==> config.mk <==
export PLATFORM = ihp-sg13g2
export DESIGN_NAME = gel_serial_compare_flat
export DESIGN_NICKNAME = d
export VERILOG_FILES = /design/src/rtl/gel_serial_compare_if.sv /design/src/rtl/gel_serial_compare.sv /design/src/flat_wrapper.sv
export SDC_FILE = /design/constraint.sdc
export NUM_CORES = 1
export LEC_CHECK = 0
export CORE_MARGIN = 20
export CORE_UTILIZATION = 30
export CTS_CLUSTER_SIZE = 8
export DETAILED_ROUTE_END_ITERATION = 12
export DONT_BUFFER_PORTS = 1
export REMOVE_ABC_BUFFERS = 1
export SLEW_MARGIN = 20
export SYNTH_ARGS = -nofsm -noshare
export SYNTH_HDL_FRONTEND = slang
export SYNTH_SLANG_ARGS = --single-unit
==> constraint.sdc <==
create_clock -name clk -period 1.3 [get_ports clk]
set_input_delay 0 -clock clk [delete_from_list [all_inputs] [get_ports clk]]
set_output_delay 0 -clock clk [all_outputs]
set_load 0.01 [all_outputs]
==> src/rtl/gel_serial_compare_if.sv <==
// Operand/result bundle for the bit-serial GEL comparator: the master issues start with A/B,
// the slave returns busy, a one-cycle done pulse, and the one-hot GEL result.
interface gel_serial_compare_if #(
  parameter int WIDTH = 8
);
  logic             start;
  logic [WIDTH-1:0] A;
  logic [WIDTH-1:0] B;
  logic [2:0]       GEL;
  logic             busy;
  logic             done;

  modport master (
    output start,
    output A,
    output B,
    input  GEL,
    input  busy,
    input  done
  );

  modport slave (
    input  start,
    input  A,
    input  B,
    output GEL,
    output busy,
    output done
  );
endinterface

==> src/rtl/gel_serial_compare.sv <==
// Bit-serial MSB-first magnitude compare producing one-hot GEL; done 2..WIDTH+1 cycles after start.
// start is ignored while busy; SIGNED_CMP_EN selects two's-complement operands.
module gel_serial_compare #(
  parameter int WIDTH = 8
) (
  input logic                 clk,
  input logic                 reset,
  gel_serial_compare_if.slave cmp
);

  localparam int IDX_W = (WIDTH > 1) ? $clog2(WIDTH) : 1;

  localparam logic [1:0] ST_IDLE = 2'b00;
  localparam logic [1:0] ST_RUN  = 2'b01;
  localparam logic [1:0] ST_DONE = 2'b10;

  localparam logic [2:0] GEL_GT   = 3'b100;
  localparam logic [2:0] GEL_EQ   = 3'b010;
  localparam logic [2:0] GEL_LT   = 3'b001;
  localparam logic [2:0] GEL_NONE = 3'b000;

  localparam logic [IDX_W-1:0] IDX_MSB  = IDX_W'(WIDTH - 1);
  localparam logic [IDX_W-1:0] IDX_ZERO = '0;
  localparam logic [IDX_W-1:0] IDX_ONE  = IDX_W'(1);

  logic [1:0]       state;
  logic [IDX_W-1:0] idx;
  logic [WIDTH-1:0] a_r;
  logic [WIDTH-1:0] b_r;
  logic [2:0]       gel_r;

  logic a_bit;
  logic b_bit;
  logic bits_differ;
  logic a_wins;

  always_comb begin
    a_bit       = a_r[idx];
    b_bit       = b_r[idx];
    bits_differ = a_bit ^ b_bit;
`ifdef SIGNED_CMP_EN
    // The sign bit carries negative weight, so a set bit there means the smaller operand.
    a_wins      = (idx == IDX_MSB) ? b_bit : a_bit;
`else
    a_wins      = a_bit;
`endif
  end

  // Operands are captured only on an accepted start; they need no reset.
  always_ff @(posedge clk) begin
    if (!reset && (state == ST_IDLE) && cmp.start) begin
      a_r <= cmp.A;
      b_r <= cmp.B;
    end
  end

  always_ff @(posedge clk) begin
    if (reset) begin
      state <= ST_IDLE;
      idx   <= IDX_ZERO;
      gel_r <= GEL_NONE;
    end else begin
      case (state)
        ST_IDLE: begin
          if (cmp.start) begin
            idx   <= IDX_MSB;
            state <= ST_RUN;
          end
        end
        ST_RUN: begin
          if (bits_differ) begin
            gel_r <= a_wins ? GEL_GT : GEL_LT;
            state <= ST_DONE;
          end else if (idx == IDX_ZERO) begin
            gel_r <= GEL_EQ;
            state <= ST_DONE;
          end else begin
            idx <= idx - IDX_ONE;
          end
        end
        ST_DONE: begin
          state <= ST_IDLE;
        end
        default: begin
          state <= ST_IDLE;
        end
      endcase
    end
  end

  assign cmp.GEL  = gel_r;
  assign cmp.busy = (state != ST_IDLE);
  assign cmp.done = (state == ST_DONE);

  gel_onehot_chk: assert property (@(posedge clk) $onehot0(gel_r));

endmodule

==> src/flat_wrapper.sv <==
// flat-port wrapper written by rule: the top's interface ports become plain ports
module gel_serial_compare_flat 
#(
  parameter int WIDTH = 8
)
  (clk, reset, cmp_start, cmp_A, cmp_B, cmp_GEL, cmp_busy, cmp_done);
  gel_serial_compare_if #(.WIDTH(WIDTH)) cmp_i ();
  input logic clk;
  input logic reset;
  input wire logic [$bits(cmp_i.start)-1:0] cmp_start;
  input wire logic [$bits(cmp_i.A)-1:0] cmp_A;
  input wire logic [$bits(cmp_i.B)-1:0] cmp_B;
  output wire logic [$bits(cmp_i.GEL)-1:0] cmp_GEL;
  output wire logic [$bits(cmp_i.busy)-1:0] cmp_busy;
  output wire logic [$bits(cmp_i.done)-1:0] cmp_done;
  assign cmp_i.start = cmp_start;
  assign cmp_i.A = cmp_A;
  assign cmp_i.B = cmp_B;
  assign cmp_GEL = cmp_i.GEL;
  assign cmp_busy = cmp_i.busy;
  assign cmp_done = cmp_i.done;
  gel_serial_compare #(.WIDTH(WIDTH)) u_core (.clk(clk), .reset(reset), .cmp(cmp_i));
endmodule
==> ihp-sg13g2_excerpts/config.mk <==
# Excerpt of ihp-sg13g2/config.mk
# The design's config.mk overrides what is set with ?=.
export DONT_USE_CELLS += \
sg13g2_lgcp_1 \
sg13g2_sighold \
sg13g2_slgcp_1 \
sg13g2_dfrbp_2
export IO_PLACER_V ?= Metal2
export IO_PLACER_H ?= Metal3
export MIN_ROUTING_LAYER    ?= Metal2
export MAX_ROUTING_LAYER    ?= Metal5
==> ihp-sg13g2_excerpts/tech.lef <==
# Excerpt of ihp-sg13g2/lef/sg13g2_tech.lef
LAYER Metal2
  TYPE ROUTING ;
  DIRECTION VERTICAL ;
  PITCH 0.48 ;
  WIDTH 0.20 ;
END Metal2
LAYER Metal3
  TYPE ROUTING ;
  DIRECTION HORIZONTAL ;
  PITCH 0.42 ;
  WIDTH 0.20 ;
END Metal3
LAYER Metal4
  TYPE ROUTING ;
  DIRECTION VERTICAL ;
  PITCH 0.48 ;
  WIDTH 0.20 ;
END Metal4
LAYER Metal5
  TYPE ROUTING ;
  DIRECTION HORIZONTAL ;
  PITCH 0.42 ;
  WIDTH 0.20 ;
END Metal5
# Excerpt of ihp-sg13g2/lef/sg13g2_stdcell.lef
SITE CoreSite
  CLASS CORE ;
  SIZE 0.48 BY 3.78 ;
END CoreSite
==> ihp-sg13g2_excerpts/setRC.tcl <==
# Excerpt of ihp-sg13g2/setRC.tcl
# kohm/um and pF/um, for estimates until the routed wires are extracted.
set_layer_rc -layer Metal2 -resistance 2.53519E-03 -capacitance 1.69121E-04
set_layer_rc -layer Metal3 -resistance 1.54329E-03 -capacitance 1.82832E-04
set_layer_rc -layer Metal4 -resistance 6.31424E-04 -capacitance 1.66454E-04
set_layer_rc -layer Metal5 -resistance 6.84051E-04 -capacitance 8.57431E-05
set_wire_rc -signal -resistance 2.07259E-03 -capacitance 1.73072E-04
set_wire_rc -clock -resistance 2.48603E-03 -capacitance 1.44812E-04
==> ihp-sg13g2_excerpts/cells.lib <==
/* An excerpt, not the whole library; the values are those that the flow read. It holds, for a
   selection of cell families, the type with the most instances after synthesis of the first run. It
   also covers part of the worst setup path after synthesis of the first run. Some of that path's
   arcs have their delay table, with only the index points near the path's slews and loads. Of an
   arc's conditions, only those that set its delay on the path are kept. Other cells, attributes and
   tables are omitted. */
/* ihp-sg13g2/lib/sg13g2_stdcell_typ_1p20V_25C.lib */
library (sg13g2_stdcell_typ_1p20V_25C) {
  delay_model : table_lookup;
  capacitive_load_unit (1,pf);
  leakage_power_unit : "1pW";
  time_unit : "1ns";
  voltage_unit : "1V";
  nom_temperature : 25;
  nom_voltage : 1.2;
  operating_conditions (sg13g2_stdcell_typ_1p20V_25C) {
    process : 1;
    temperature : 25;
    voltage : 1.2;
  }
  lu_table_template (TIMING_DELAY_7x7ds1) {
    variable_1 : input_net_transition;
    variable_2 : total_output_net_capacitance;
  }
  cell (sg13g2_a21oi_1) {
    area : 9.072;
    cell_leakage_power : 114.477;
    pin (Y) {
      direction : "output";
      function : "!((A1*A2)+B1)";
    }
    pin (A1) {
      direction : "input";
      capacitance : 0.00301392;
    }
    pin (A2) {
      direction : "input";
      capacitance : 0.00304949;
    }
    pin (B1) {
      direction : "input";
      capacitance : 0.00287829;
    }
  }
  cell (sg13g2_a221oi_1) {
    area : 14.5152;
    pin (Y) {
      direction : "output";
      function : "!((A1*A2)+(B1*B2)+C1)";
      timing () {
        related_pin : "B1";
        timing_sense : negative_unate;
        timing_type : combinational;
        when : "(A1 * !A2 * B2 * !C1)";
        cell_rise (TIMING_DELAY_7x7ds1) {
          index_1 ("0.0966, 0.174");
          index_2 ("0.001, 0.0234");
          values ( \
            "0.122105, 0.32595", \
            "0.141586, 0.351917" \
          );
        }
      }
    }
    pin (A1) {
      direction : "input";
      capacitance : 0.00296655;
    }
    pin (A2) {
      direction : "input";
      capacitance : 0.00300247;
    }
    pin (B1) {
      direction : "input";
      capacitance : 0.00292453;
    }
    pin (B2) {
      direction : "input";
      capacitance : 0.00302059;
    }
    pin (C1) {
      direction : "input";
      capacitance : 0.0028559;
    }
  }
  cell (sg13g2_buf_16) {
    area : 45.36;
    pin (X) {
      direction : "output";
      function : "A";
      timing () {
        related_pin : "A";
        timing_sense : positive_unate;
        timing_type : combinational;
        cell_rise (TIMING_DELAY_7x7ds1) {
          index_1 ("0.0186, 0.0966");
          index_2 ("0.001, 0.3744");
          values ( \
            "0.0559696, 0.129942", \
            "0.09361, 0.168776" \
          );
        }
      }
    }
    pin (A) {
      direction : "input";
      capacitance : 0.0170499;
    }
  }
  cell (sg13g2_dfrbpq_1) {
    area : 48.9888;
    cell_leakage_power : 510.516;
    pin (Q) {
      direction : "output";
      function : "IQ";
      timing () {
        related_pin : "CLK";
        timing_sense : non_unate;
        timing_type : rising_edge;
        cell_rise (TIMING_DELAY_7x7ds1) {
          index_1 ("0.0186, 0.0966");
          index_2 ("0.001, 0.0234");
          values ( \
            "0.156312, 0.221556", \
            "0.193883, 0.259702" \
          );
        }
      }
    }
    pin (CLK) {
      direction : "input";
      capacitance : 0.00276968;
    }
    pin (D) {
      direction : "input";
      capacitance : 0.00141962;
    }
    pin (RESET_B) {
      direction : "input";
      capacitance : 0.00508666;
    }
    ff (IQ,IQN) {
      clear : "RESET_B'";
      clocked_on : "CLK";
      next_state : "D";
    }
  }
  cell (sg13g2_mux2_1) {
    area : 18.144;
    cell_leakage_power : 246.339;
    pin (X) {
      direction : "output";
      function : "(!S*A0)+(S*A1)";
    }
    pin (A0) {
      direction : "input";
      capacitance : 0.00278055;
    }
    pin (A1) {
      direction : "input";
      capacitance : 0.00288461;
    }
    pin (S) {
      direction : "input";
      capacitance : 0.00505031;
    }
  }
  cell (sg13g2_mux2_2) {
    area : 19.9584;
    pin (X) {
      direction : "output";
      function : "(!S*A0)+(S*A1)";
      timing () {
        related_pin : "A1";
        timing_sense : positive_unate;
        timing_type : combinational;
        cell_fall (TIMING_DELAY_7x7ds1) {
          index_1 ("0.0186, 0.0966");
          index_2 ("0.001, 0.0468, 0.078");
          values ( \
            "0.117097, 0.20561, 0.244723", \
            "0.1503, 0.239162, 0.278747" \
          );
        }
      }
    }
    pin (A0) {
      direction : "input";
      capacitance : 0.00277208;
    }
    pin (A1) {
      direction : "input";
      capacitance : 0.00287527;
    }
    pin (S) {
      direction : "input";
      capacitance : 0.00504218;
    }
  }
  cell (sg13g2_nand2b_1) {
    area : 9.072;
    cell_leakage_power : 128.618;
    pin (Y) {
      direction : "output";
      function : "!(!A_N*B)";
    }
    pin (A_N) {
      direction : "input";
      capacitance : 0.00224218;
    }
    pin (B) {
      direction : "input";
      capacitance : 0.00302537;
    }
  }
  cell (sg13g2_nand3_1) {
    area : 9.072;
    pin (Y) {
      direction : "output";
      function : "!(A*B*C)";
      timing () {
        related_pin : "A";
        timing_sense : negative_unate;
        timing_type : combinational;
        cell_fall (TIMING_DELAY_7x7ds1) {
          index_1 ("0.174, 0.3294, 0.6408");
          index_2 ("0.001, 0.0234");
          values ( \
            "0.0856332, 0.252329", \
            "0.108146, 0.311207", \
            "0.140848, 0.401689" \
          );
        }
      }
    }
    pin (A) {
      direction : "input";
      capacitance : 0.00287977;
    }
    pin (B) {
      direction : "input";
      capacitance : 0.00300949;
    }
    pin (C) {
      direction : "input";
      capacitance : 0.00297917;
    }
  }
  cell (sg13g2_nor2b_1) {
    area : 9.072;
    cell_leakage_power : 130.258;
    pin (Y) {
      direction : "output";
      function : "!(A+!B_N)";
    }
    pin (A) {
      direction : "input";
      capacitance : 0.00292348;
    }
    pin (B_N) {
      direction : "input";
      capacitance : 0.00226593;
    }
  }
  cell (sg13g2_xnor2_1) {
    area : 14.5152;
    pin (Y) {
      direction : "output";
      function : "!(A^B)";
      timing () {
        related_pin : "A";
        timing_sense : non_unate;
        timing_type : combinational;
        cell_rise (TIMING_DELAY_7x7ds1) {
          index_1 ("0.0186, 0.0966, 0.174");
          index_2 ("0.001, 0.0234, 0.039");
          values ( \
            "0.0543961, 0.186415, 0.276347", \
            "0.0819378, 0.218583, 0.308879", \
            "0.0990472, 0.246367, 0.337443" \
          );
        }
      }
    }
    pin (A) {
      direction : "input";
      capacitance : 0.00562179;
    }
    pin (B) {
      direction : "input";
      capacitance : 0.00508831;
    }
  }
}
-- Word-level counts from Yosys, hierarchy flattened
Cells that the tools add are included.
- register bits: 24
- word-level logic and storage cells: 40
- output and inout port bits: 5
- input bits: 19
- reduce and logical (&&, ||, !) cells: 11
- add/subtract/negate cells: 1
- muxes and demuxes: 15
- bitwise logic cells: 1
- equality and inequality tests: 6
- order comparisons: 1
- operator list (cell ; number):
    3-bit 2-to-1 mux ; 6
    1-bit binary-select mux with 3-bit select ; 2
    2-bit 2-to-1 mux ; 3
    2-bit != test (second input constant) ; 3
    3-bit case mux with 2 select lines ; 1
    2-bit nonzero test ; 3
    3-bit by 4-bit less-than comparator with 1-bit output (second input constant) ; 1
    2-bit case mux with 2 select lines ; 1
    2-bit AND reduction ; 2
    4-bit AND reduction ; 1
    3-bit logical NOT ; 1
    3-bit by 1-bit != test with 1-bit output (second input constant) ; 1
    3-bit by 1-bit subtractor with 3-bit output (second input constant) ; 1
    2-bit by 1-bit equality test with 1-bit output (second input constant) ; 1
    2-bit equality test (second input constant) ; 1
    1-bit logical AND ; 2
    2-bit logical NOT ; 1
    1-bit 2-to-1 mux ; 2
    1-bit logical NOT ; 1
    1-bit XOR ; 1

-- Logic depth before layout (Yosys ltp)
Gate-level depths: netlist of the first run.
- depth after elaboration: 5
- depth in mapped cells: 6
- gate-level depth less buffers: 5

-- Least setup slack after synthesis of the first run
Ideal clock, no wire load.
- kind: reg2reg
- start point: register u_core.idx[2]
- end point: register u_core.idx[0]
- data arrival time: 1.065 ns
- setup time: 0.138 ns
- required time: 1.162 ns
- path buffers: 1
- slack: 0.097 ns
- stages on the path, launching flop included: 7
- clock period less this slack: 1.203 ns
- cell sequence: dfrbpq_1 -> buf_16 -> mux4_1 -> mux2_2 -> xnor2_1 -> nand3_1 -> a221oi_1
- word-level cells in the longest chain between the ends: 5
- elaborated cells on any way between the ends: 9
- classes of those cells: eq/ne: 2; mux: 4; bitwise: 1; reduce/logical: 2
- ends and longest elaborated chain (item ; RTL line ; text):
    start, declared ; gel_serial_compare.sv:27 ; logic [IDX_W-1:0] idx;
    start signal, assigned ; gel_serial_compare.sv:78 ; idx <= idx - IDX_ONE;
    1-bit binary-select mux with 3-bit select (on tied branches) ; gel_serial_compare.sv:38, gel_serial_compare.sv:39 ;
    1-bit 2-to-1 mux (on tied branches) ; gel_serial_compare.sv:38, gel_serial_compare.sv:39 ;
    1-bit XOR ; gel_serial_compare.sv:40 ; bits_differ = a_bit ^ b_bit;
    2-bit != test (no source line) ; -- ;
    4-bit AND reduction (no source line) * ; -- ;
Every way passes the cells marked *; elsewhere a longest branch is shown, timed or not. The select of a mux whose other input is x is not followed.
A chain may end at the register's enable or synchronous reset.

-- Worst setup path in the final report of the first run
Same ends and word-level chain as after synthesis.

-- The excerpt's cells in the synthesized netlist of the first run
- instances and area (cell type ; number ; area (µm²)):
    dfrbpq_1 ; 24 ; 1175.7
    mux2_1 ; 17 ; 308.4
    a21oi_1 ; 6 ; 54.4
    nor2b_1 ; 5 ; 45.4
    nand2b_1 ; 4 ; 36.3
    buf_16 ; 2 ; 90.7
    mux2_2 ; 2 ; 39.9
    a221oi_1 ; 2 ; 29.0
    nand3_1 ; 2 ; 18.1
    xnor2_1 ; 1 ; 14.5
    other types (13) ; 28 ; 373.8
    total ; 93 ; 2186.4

-- Slew, load and delay along the worst setup path after synthesis of the first run
Ideal clock, no wire load.
- kind: reg2reg
- launch clock arrival: 0.0000 ns
- arcs (cell type ; pins ; edges ; input slew (ns) ; fanout ; load (pF) ; arc delay (ns)):
    dfrbpq_1 ; CLK -> Q ; rise -> rise ; 0.0000 ; 1 ; 0.0173 ; 0.1948
    buf_16 ; A -> X ; rise -> rise ; 0.0798 ; 8 ; 0.0452 ; 0.0944
    mux4_1 ; S0 -> X ; rise -> fall ; 0.0279 ; 1 ; 0.0028 ; 0.2062
    mux2_2 ; A1 -> X ; fall -> fall ; 0.0380 ; 3 ; 0.0100 ; 0.1428
    xnor2_1 ; A -> Y ; fall -> rise ; 0.0473 ; 7 ; 0.0194 ; 0.1746
    nand3_1 ; A -> Y ; rise -> fall ; 0.1891 ; 2 ; 0.0059 ; 0.1253
    a221oi_1 ; B1 -> Y ; fall -> rise ; 0.1001 ; 1 ; 0.0014 ; 0.1267
- data arrival time: 1.0649 ns
- required time: 1.1620 ns
- slack: 0.0972 ns

==> impl_metrics.tcl, run 1 <==
set metrics [dict create \
    worst_pin_slew_ps 211 \
    cp.required_ps 1350 \
    end_kind "flop" \
    finalSetupTns_ps 0 \
    period_share_pct 96.3 \
    p_sw_share_pct 21.7 \
    area_growth_pct 22.8 \
    min_path_type "in2reg" \
    worst-setup-path-type "reg2reg" \
    drtIter0Drc 32 \
    fillers 408 \
    status "finished clean" \
    die_area_um2 15700 \
    post-route-util_pct 39.8 \
    timing.fmax_mhz 798 \
    rsz0062_at_grt "true" \
    io_pins 24 \
    pwr-share-clk_pct 12.3 \
    yosysWarnings 1 \
    skew_ps 1.45 \
    cap_violations 0 \
    nWellTaps 0 \
    fin_nets 165 \
    p_leak_uw 0.270 \
    max_stage_delay_ps 250 \
    syn_area_per_cell_um2 23.5 \
    totalWireLength_mm 3.43 \
    antenna_found_initial 0 \
    critPathLaunchType "flop" \
    max_slew_margin_pct 91.6 \
    start_util_pct 32.4 \
    drv_fanout 0 \
    drive_gt1_share_pct 8.33 \
    critPathMaxFanout 6 \
    first_global_vias 837 \
    comb_power_share_pct 26.7 \
    wire_per_inst_um 23.8 \
    dp_hpwl_mm 2.77 \
    finalSetupViolations 0 \
    power_density_nw_per_um2 858 \
    path_cells "mux4_1 > mux2_2 > xnor2_1 > nand3_1 > a221oi_1" \
    die_h_um 125 \
    clk_latency_ps 190 \
    synth_area_um2 2190 \
    drc_errors 0 \
    power.switching_uw 501 \
    cts_tree "built" \
    grt.overflow.total 0 \
    coreArea_um2 6740 \
    diodes 0 \
    drt_first_pass_iters 4 \
    intPower_uw 1800 \
    track_usage_pct 3.20 \
    synth-seq-cells 24 \
    finalNonFillerCells 144 \
    vias_per_cell 5.22 \
    hold_viol_final 0 \
    seq_power_share_pct 61.0 \
    vias 752 \
    grt_pass1_wl_mm 5.49 \
    rows 21 \
    synthCells 93 \
    numCtsBuffers 5 \
    cts.clk_slew.worst_paths_ps 40 \
    irDropWorstVdd_v 0.00486 \
    ys_seq_area_share_pct 53.8 \
    design_area_um2 2690 \
    gp_congestion 0.518 \
    htreeDepth 2 \
    drv_slew 0 \
    cp_slowest_cell "mux4_1" \
    synth_cell_types 23 \
    post-place-cells 119 \
    root_buffer "buf_4" \
    fin_crit_ps 1250 \
    grt_max_degree 9 \
    cp.arrival_ps 1310 \
    dpl-instance-area_um2 2300 \
    clock_sink_count 24 \
    ant_nets 0 \
    fp.dieW_um 125 \
    io_buffers 0 \
    cts_buffer_depth 2 \
]
## per-stage QoR
step / hold WS (ps) / total power, µW / worst slack [ps]
4_1_cts: 10.1 / 2320 / 18.8
5_1_grt: 18.7 / 2420 / -6.44
2_1_floorplan: 52.7 / 1840 / 45.8
6_report: 12.7 / 2300 / 47.5
3_3_place_gp: 60.7 / 1950 / 24.7
3_5_place_dp: 63.8 / 1980 / -60.9
## synth_stat cells (all sizes together)
| cell type | count | area share [%] |
|---|---|---|
| mux2 | 19 | 16 |
| nor2b | 5 | 2.1 |
| and2 | 3 | 1.2 |
| nor2 | 5 | 1.7 |
| nor3 | 3 | 1.2 |
| a221oi | 2 | 1.3 |
| tiehi | 1 | 0.33 |
| nand2b | 4 | 1.7 |
| nand3 | 2 | 0.83 |
| dfrbpq | 24 | 54 |
| xnor2 | 1 | 0.66 |
| buf | 5 | 5.2 |
| nand2 | 1 | 0.33 |
| a21o | 1 | 0.58 |
| nand3b | 1 | 0.58 |
| inv | 3 | 0.75 |
| nor4 | 1 | 1.0 |
| and4 | 2 | 1.3 |
| mux4 | 4 | 7.0 |
| a21oi | 6 | 2.5 |
## power by group through the flow
stage	registers, µW	clock network (µW)	logic [µW]
after floorplan	1380	0	455
after global placement	1420	0	535
after detailed placement	1420	0	556
after CTS	1410	295	610
after global routing	1430	321	675
final	1410	283	616
## cell usage in the layout (no fill, tap or decap)
master and n:
nand2_1 1, and2_1 3, nor2b_1 5, mux2_1 17, tiehi 24, a21o_1 1
mux2_2 2, nor4_2 1, a21oi_1 6, xnor2_1 1, dfrbpq_2 2, mux4_1 4
nor3_1 3, nor2_1 5, buf_2 2, buf_4 5, inv_1 3, nand3b_1 1
buf_1 8, dlygate4sd3_1 18, a221oi_1 2, nand2b_1 4, nand3_1 2, and4_1 2
dfrbpq_1 22
## registers in the layout, summed over array words and instances, names as in the netlist
register / cells
u_core.cmp.GEL: 3
u_core.b_r: 8
u_core.state: 2
u_core.a_r: 8
u_core.idx: 3
## cells by family after synthesis
logic type	share of synthesized area, %
DFF	53.8
other	0.332
and+or+nand+nor	12.0
buffers and inverters	5.98
xor gates and xnor gates	0.664
AOI/OAI and AO/OA	4.40
muxes	22.9
## worst max-delay path, delay by kind of cell, from the launching register on
kind | cells | cell delay, ps
AO/OA/AOI/OAI | 1 | 130
flip-flops | 1 | 240
AND/OR/NAND/NOR | 1 | 160
multiplexers | 2 | 400
XOR/XNOR | 1 | 190
## layout make-up
cell class | instances | area [µm²] | area share, %
multi-input cells | 60 | 873 | 32.5
clock buffers | 5 | 72.6 | 2.70
flip-flops and latches | 24 | 1180 | 43.9
repair buffers | 28 | 370 | 13.8
tie cells | 24 | 174 | 6.49
inverters | 3 | 16.3 | 0.608
## routing by layer
layer   share of wire, %  vias to the layer above  routed length (µm)  global-route usage, %
Metal1                 -                      435                   -                      -
Metal2                56                      309                1910                   7.95
Metal3                44                        8                1500                   5.20
Metal4              0.50                        0                  17                      0
Metal5                 0                        -                   0                      0
## repair_timing
action / CTS / global route
gates resized for setup: 1 / 2
endpoints found under the hold margin: 24 / 0
endpoints found under the setup margin: 4 / 5
hold buffers: 18 / 0
pin swaps: 1 / 2
setup buffers: 1 / 1
## worst paths after layout
| check | to | slack [ps] | from | cells after the start |
|---|---|---|---|---|
| hold / removal | u_core.idx[1] | 10 | cmp_start | 2 |
| setup reg to reg | u_core.idx[0] | 50 | u_core.idx[2] | 5 |
| hold reg to reg | u_core.b_r[1] | 320 | u_core.b_r[1] | 1 |
| setup / recovery | u_core.idx[0] | 50 | u_core.idx[2] | 5 |
(Power assumes the default switching activity.)
==> run 2: changes to the inputs <==
Settings changed: CTS_BUF_LIST from default to sg13g2_buf_8.
==> impl_metrics.tcl, run 2 (synthesis gave the netlist of run 1 again) <==
set metrics [dict create \
    timing.fmax_mhz 798 \
    cts_tree "built" \
    post-route-util_pct 40.5 \
    min_path_type "in2reg" \
    grt.overflow.total 0 \
    start_util_pct 32.4 \
    drtIter0Drc 33 \
    max_stage_delay_ps 250 \
    final_cell_mix "tiehi (24), dfrbpq_1 (22), dlygate4sd3_1 (18)" \
    cp.required_ps 1300 \
    io_pins 24 \
    die_area_um2 15700 \
    drv_slew 0 \
    drive_gt1_share_pct 7.64 \
    antenna_found_initial 0 \
    post-place-cells 119 \
    power_density_nw_per_um2 905 \
    vias_per_cell 5.26 \
    drt_first_pass_iters 4 \
    area_growth_pct 24.8 \
    root_buffer "buf_8" \
    cts.clk_slew.worst_paths_ps 30 \
    io_buffers 0 \
    totalWireLength_mm 3.42 \
    nWellTaps 0 \
    metal2Wirelength_mm 1.92 \
    cap_violations 0 \
    wl_metal4_um 37 \
    ant_nets 0 \
    skew_ps 0.498 \
    clk_latency_ps 140 \
    cts_buffer_depth 2 \
    gp_congestion 0.518 \
    htreeDepth 2 \
    wire_per_inst_um 23.8 \
    rows 21 \
    die_h_um 125 \
    end_kind "flop" \
    reg_top3 "u_core.a_r x8, u_core.b_r x8" \
    drv_fanout 0 \
    rsz0062_at_grt "true" \
    worst-setup-path-type "reg2reg" \
    dp_hpwl_mm 2.77 \
    critPathMaxFanout 6 \
    status "finished clean" \
    track_usage_pct 3.20 \
    grt_max_degree 9 \
    finalSetupViolations 0 \
    irDropWorstVdd_v 0.00540 \
    numCtsBuffers 5 \
    diodes 0 \
    period_share_pct 96.3 \
    first_global_vias 837 \
    clock_sink_count 24 \
    design_area_um2 2730 \
    layout_commonest_cell "tiehi" \
    coreArea_um2 6740 \
    cp_slowest_cell "mux4_1" \
    finalNonFillerCells 144 \
    fin_crit_ps 1250 \
    drc_errors 0 \
    worst_pin_slew_ps 213 \
    max_slew_margin_pct 91.5 \
    p_leak_uw 0.269 \
    p_total_uw 2470 \
    vias 758 \
    wl_metal3_mm 1.47 \
    hold_viol_final 0 \
    grt_pass1_wl_mm 5.49 \
    highest_layer "Metal4" \
    fin_nets 165 \
    dpl-instance-area_um2 2300 \
    critPathLaunchType "flop" \
    cp.arrival_ps 1250 \
    path_cells "mux4_1 > mux2_2 > xnor2_1 > nand3_1 > a221oi_1" \
    fp.dieW_um 125 \
]
run 2: layout make-up:
cell class	instances	area, µm²
tie	24	174
timing repair buffer	28	368
fill	401	4020
multi-input combinational	60	873
clock buffer	5	118
sequential	24	1180
inverter	3	16.3
run 2: final timing paths:
check,slack (ps),end,start,cells past startpoint
setup reg to reg,50,u_core.idx[0],u_core.idx[2],5
setup / recovery,50,u_core.idx[0],u_core.idx[2],5
hold / removal,60,u_core.idx[1],cmp_start,2
hold reg to reg,320,u_core.b_r[1],u_core.b_r[1],1
run 2: what timing repair did:
| item | in CTS | in global routing |
|---|---|---|
| pin swaps | 1 | 2 |
| endpoints found under the hold margin | 24 | 0 |
| hold buffers | 18 | 0 |
| resized for setup | 1 | 1 |
| setup buffers | 1 | 1 |
| endpoints found under the setup margin | 3 | 5 |
run 2: layer usage:
layer	vias up	global-route usage (%)
Metal5	-	0
Metal4	0	0
Metal3	13	5.20
Metal2	305	7.95
Metal1	440	-
run 2: where the power goes:
group	internal [µW]	switching, µW	total, µW
Clock	283	163	447
Sequential	1300	107	1410
Combinational	362	252	614
run 2: worst max-delay path, delay by kind of cell (launching register included):
kind	cells	cell delay (ps)
simple gates	1	160
flops	1	230
xor+xnor	1	190
mux	2	400
compound gates	1	130
run 2: metrics by stage:
step                      worst slack [ps]  hold WS (ps)  setup TNS [ps]
after detailed placement             -60.9          63.8            -107
after global routing                 -1.76          77.8           -1.76
after global placement                24.7          60.7               0
after CTS                             24.8          63.8               0
final                                 47.6          65.0               0
after floorplan                       45.8          52.7               0
==> run 3: changes to the inputs <==
Settings changed: REMOVE_ABC_BUFFERS 1 to default.
==> impl_metrics.tcl, run 3 (synthesis gave the netlist of run 1 again) <==
set metrics [dict create \
    status "finished, violations left" \
    die_area_um2 15700 \
    hold_viol_final 0 \
    layout_commonest_cell "tiehi" \
    worst_pin_slew_ps 263 \
    coreArea_um2 6740 \
    post-place-cells 119 \
    skew_ps 3.06 \
    clock_sink_count 24 \
    hold-path-endpoint "u_core.idx[1]" \
    path_buf_inv 1 \
    hold_path_depth 2 \
    min_path_type "in2reg" \
    final_cell_mix "tiehi (24), dfrbpq_1 (22), dlygate4sd3_1 (18)" \
    timing.fmax_mhz 766 \
    area_growth_pct 27.5 \
    grt_pass1_wl_mm 5.59 \
    gp_congestion 0.516 \
    grt.overflow.total 0 \
    drv_fanout 0 \
    cp.arrival_ps 1320 \
    drt_first_pass_iters 4 \
    p_leak_uw 0.269 \
    numCtsBuffers 5 \
    rsz0062_at_grt "true" \
    rows 21 \
    fin_crit_ps 1310 \
    path_cells "mux4_1 > mux2_2 > xnor2_1 > buf_1 > and4_1 > nor3_1" \
    fin_nets 170 \
    diodes 0 \
    clk_latency_ps 140 \
    fp.dieW_um 125 \
    root_buffer "buf_8" \
    vias_per_cell 5.42 \
    start_util_pct 32.4 \
    cts_tree "built" \
    first_global_vias 840 \
    cts_buffer_depth 2 \
    dp_slack_ps -84.3 \
    nWellTaps 0 \
    cts.clk_slew.worst_paths_ps 30 \
    irDropWorstVdd_v 0.00682 \
    end_kind "flop" \
    cp_slowest_cell "mux4_1" \
    violations "negative setup slack" \
    grt_max_degree 9 \
    period_share_pct 100 \
    totalWireLength_mm 3.68 \
    worst-setup-path-type "reg2reg" \
    drtIter0Drc 40 \
    drive_gt1_share_pct 8.05 \
    vias 808 \
    fillers 389 \
    die_h_um 125 \
    power_density_nw_per_um2 923 \
    dpl-instance-area_um2 2300 \
    cp.required_ps 1320 \
    setup.worst_path.start "u_core.idx[2]" \
    track_usage_pct 3.36 \
    timing.rr.end "u_core.idx[2]" \
    finalNonFillerCells 149 \
    io_buffers 0 \
    fin_ws_ps -5.52 \
    r2r-start "u_core.idx[2]" \
    crit_family "multiplexers" \
    design_area_um2 2790 \
    io_pins 24 \
    max_slew_margin_pct 89.5 \
    ant_nets 0 \
    max_stage_delay_ps 250 \
    finalSetupViolations 1 \
    critPathLaunchType "flop" \
    htreeDepth 2 \
    cap_violations 0 \
    drv_slew 0 \
    regArea_um2 1180 \
    finalSetupTns_ps -5.52 \
    multi_input_area_um2 873 \
    dp_hpwl_mm 2.82 \
    post-route-util_pct 41.3 \
    reg2reg_slack_ps -6 \
    critPathMaxFanout 7 \
    min_from "cmp_start" \
    wire_per_inst_um 24.7 \
    drc_errors 0 \
    reg_top3 "u_core.a_r x8, u_core.b_r x8" \
    antenna_found_initial 0 \
    worst-r2r-cell-count 6 \
]
run 3: cell types whose count changed in the layout (fill, tap and decap cells not counted):
| cell | delta |
|---|---|
| buf_1 | +4 |
| buf_2 | -1 |
| buf_4 | +1 |
| buf_8 | +1 |
run 3: per-stage QoR:
stage / hold slack [ps] / total power (µW)
final: 65.4 / 2570
after global routing: 69.2 / 2710
after CTS: 2.17 / 2510
after detailed placement: 59.3 / 1990
after global placement: 58.4 / 1960
after floorplan: 52.7 / 1900
run 3: worst max-delay path by stage:
stage / endpoint / slack, ps / depth (start not counted)
detailed placement: u_core.idx[0] / -80 / 6
global route: u_core.idx[0] / -90 / 6
global placement: u_core.idx[0] / 5 / 6
CTS: u_core.idx[0] / 30 / 6
floorplan: u_core.idx[0] / 100 / 6
finish: u_core.idx[2] / -6 / 6
run 3: per-layer routing:
metal / wire length (µm) / vias to the layer above / GRT usage (%) / share of wire (%)
Metal1: - / 448 / - / -
Metal2: 2010 / 344 / 8.70 / 55
Metal5: 0 / - / 0 / 0
Metal3: 1560 / 16 / 5.20 / 42
Metal4: 112 / 0 / 0 / 3.0
run 3: area by class of cell:
class / instances / area share (%)
sequential: 24 / 42.3
multi-input combinational: 60 / 31.3
timing repair buffer: 33 / 15.3
tie: 24 / 6.25
clock buffer: 5 / 4.23
inverter: 3 / 0.586
run 3: repair_timing:
item | 4_1_cts | 5_1_grt
hold buffers | 17 | 1
pin swaps | 1 | 3
endpoints found under the hold margin | 23 | 1
resized for setup | 3 | 2
setup buffers | 1 | 6
setup endpoints to repair | 5 | 5
run 3: report_power, final:
| group | total [µW] | switching (µW) | internal [µW] |
|---|---|---|---|
| registers | 1410 | 106 | 1300 |
| clock network | 458 | 175 | 283 |
| logic | 705 | 281 | 424 |
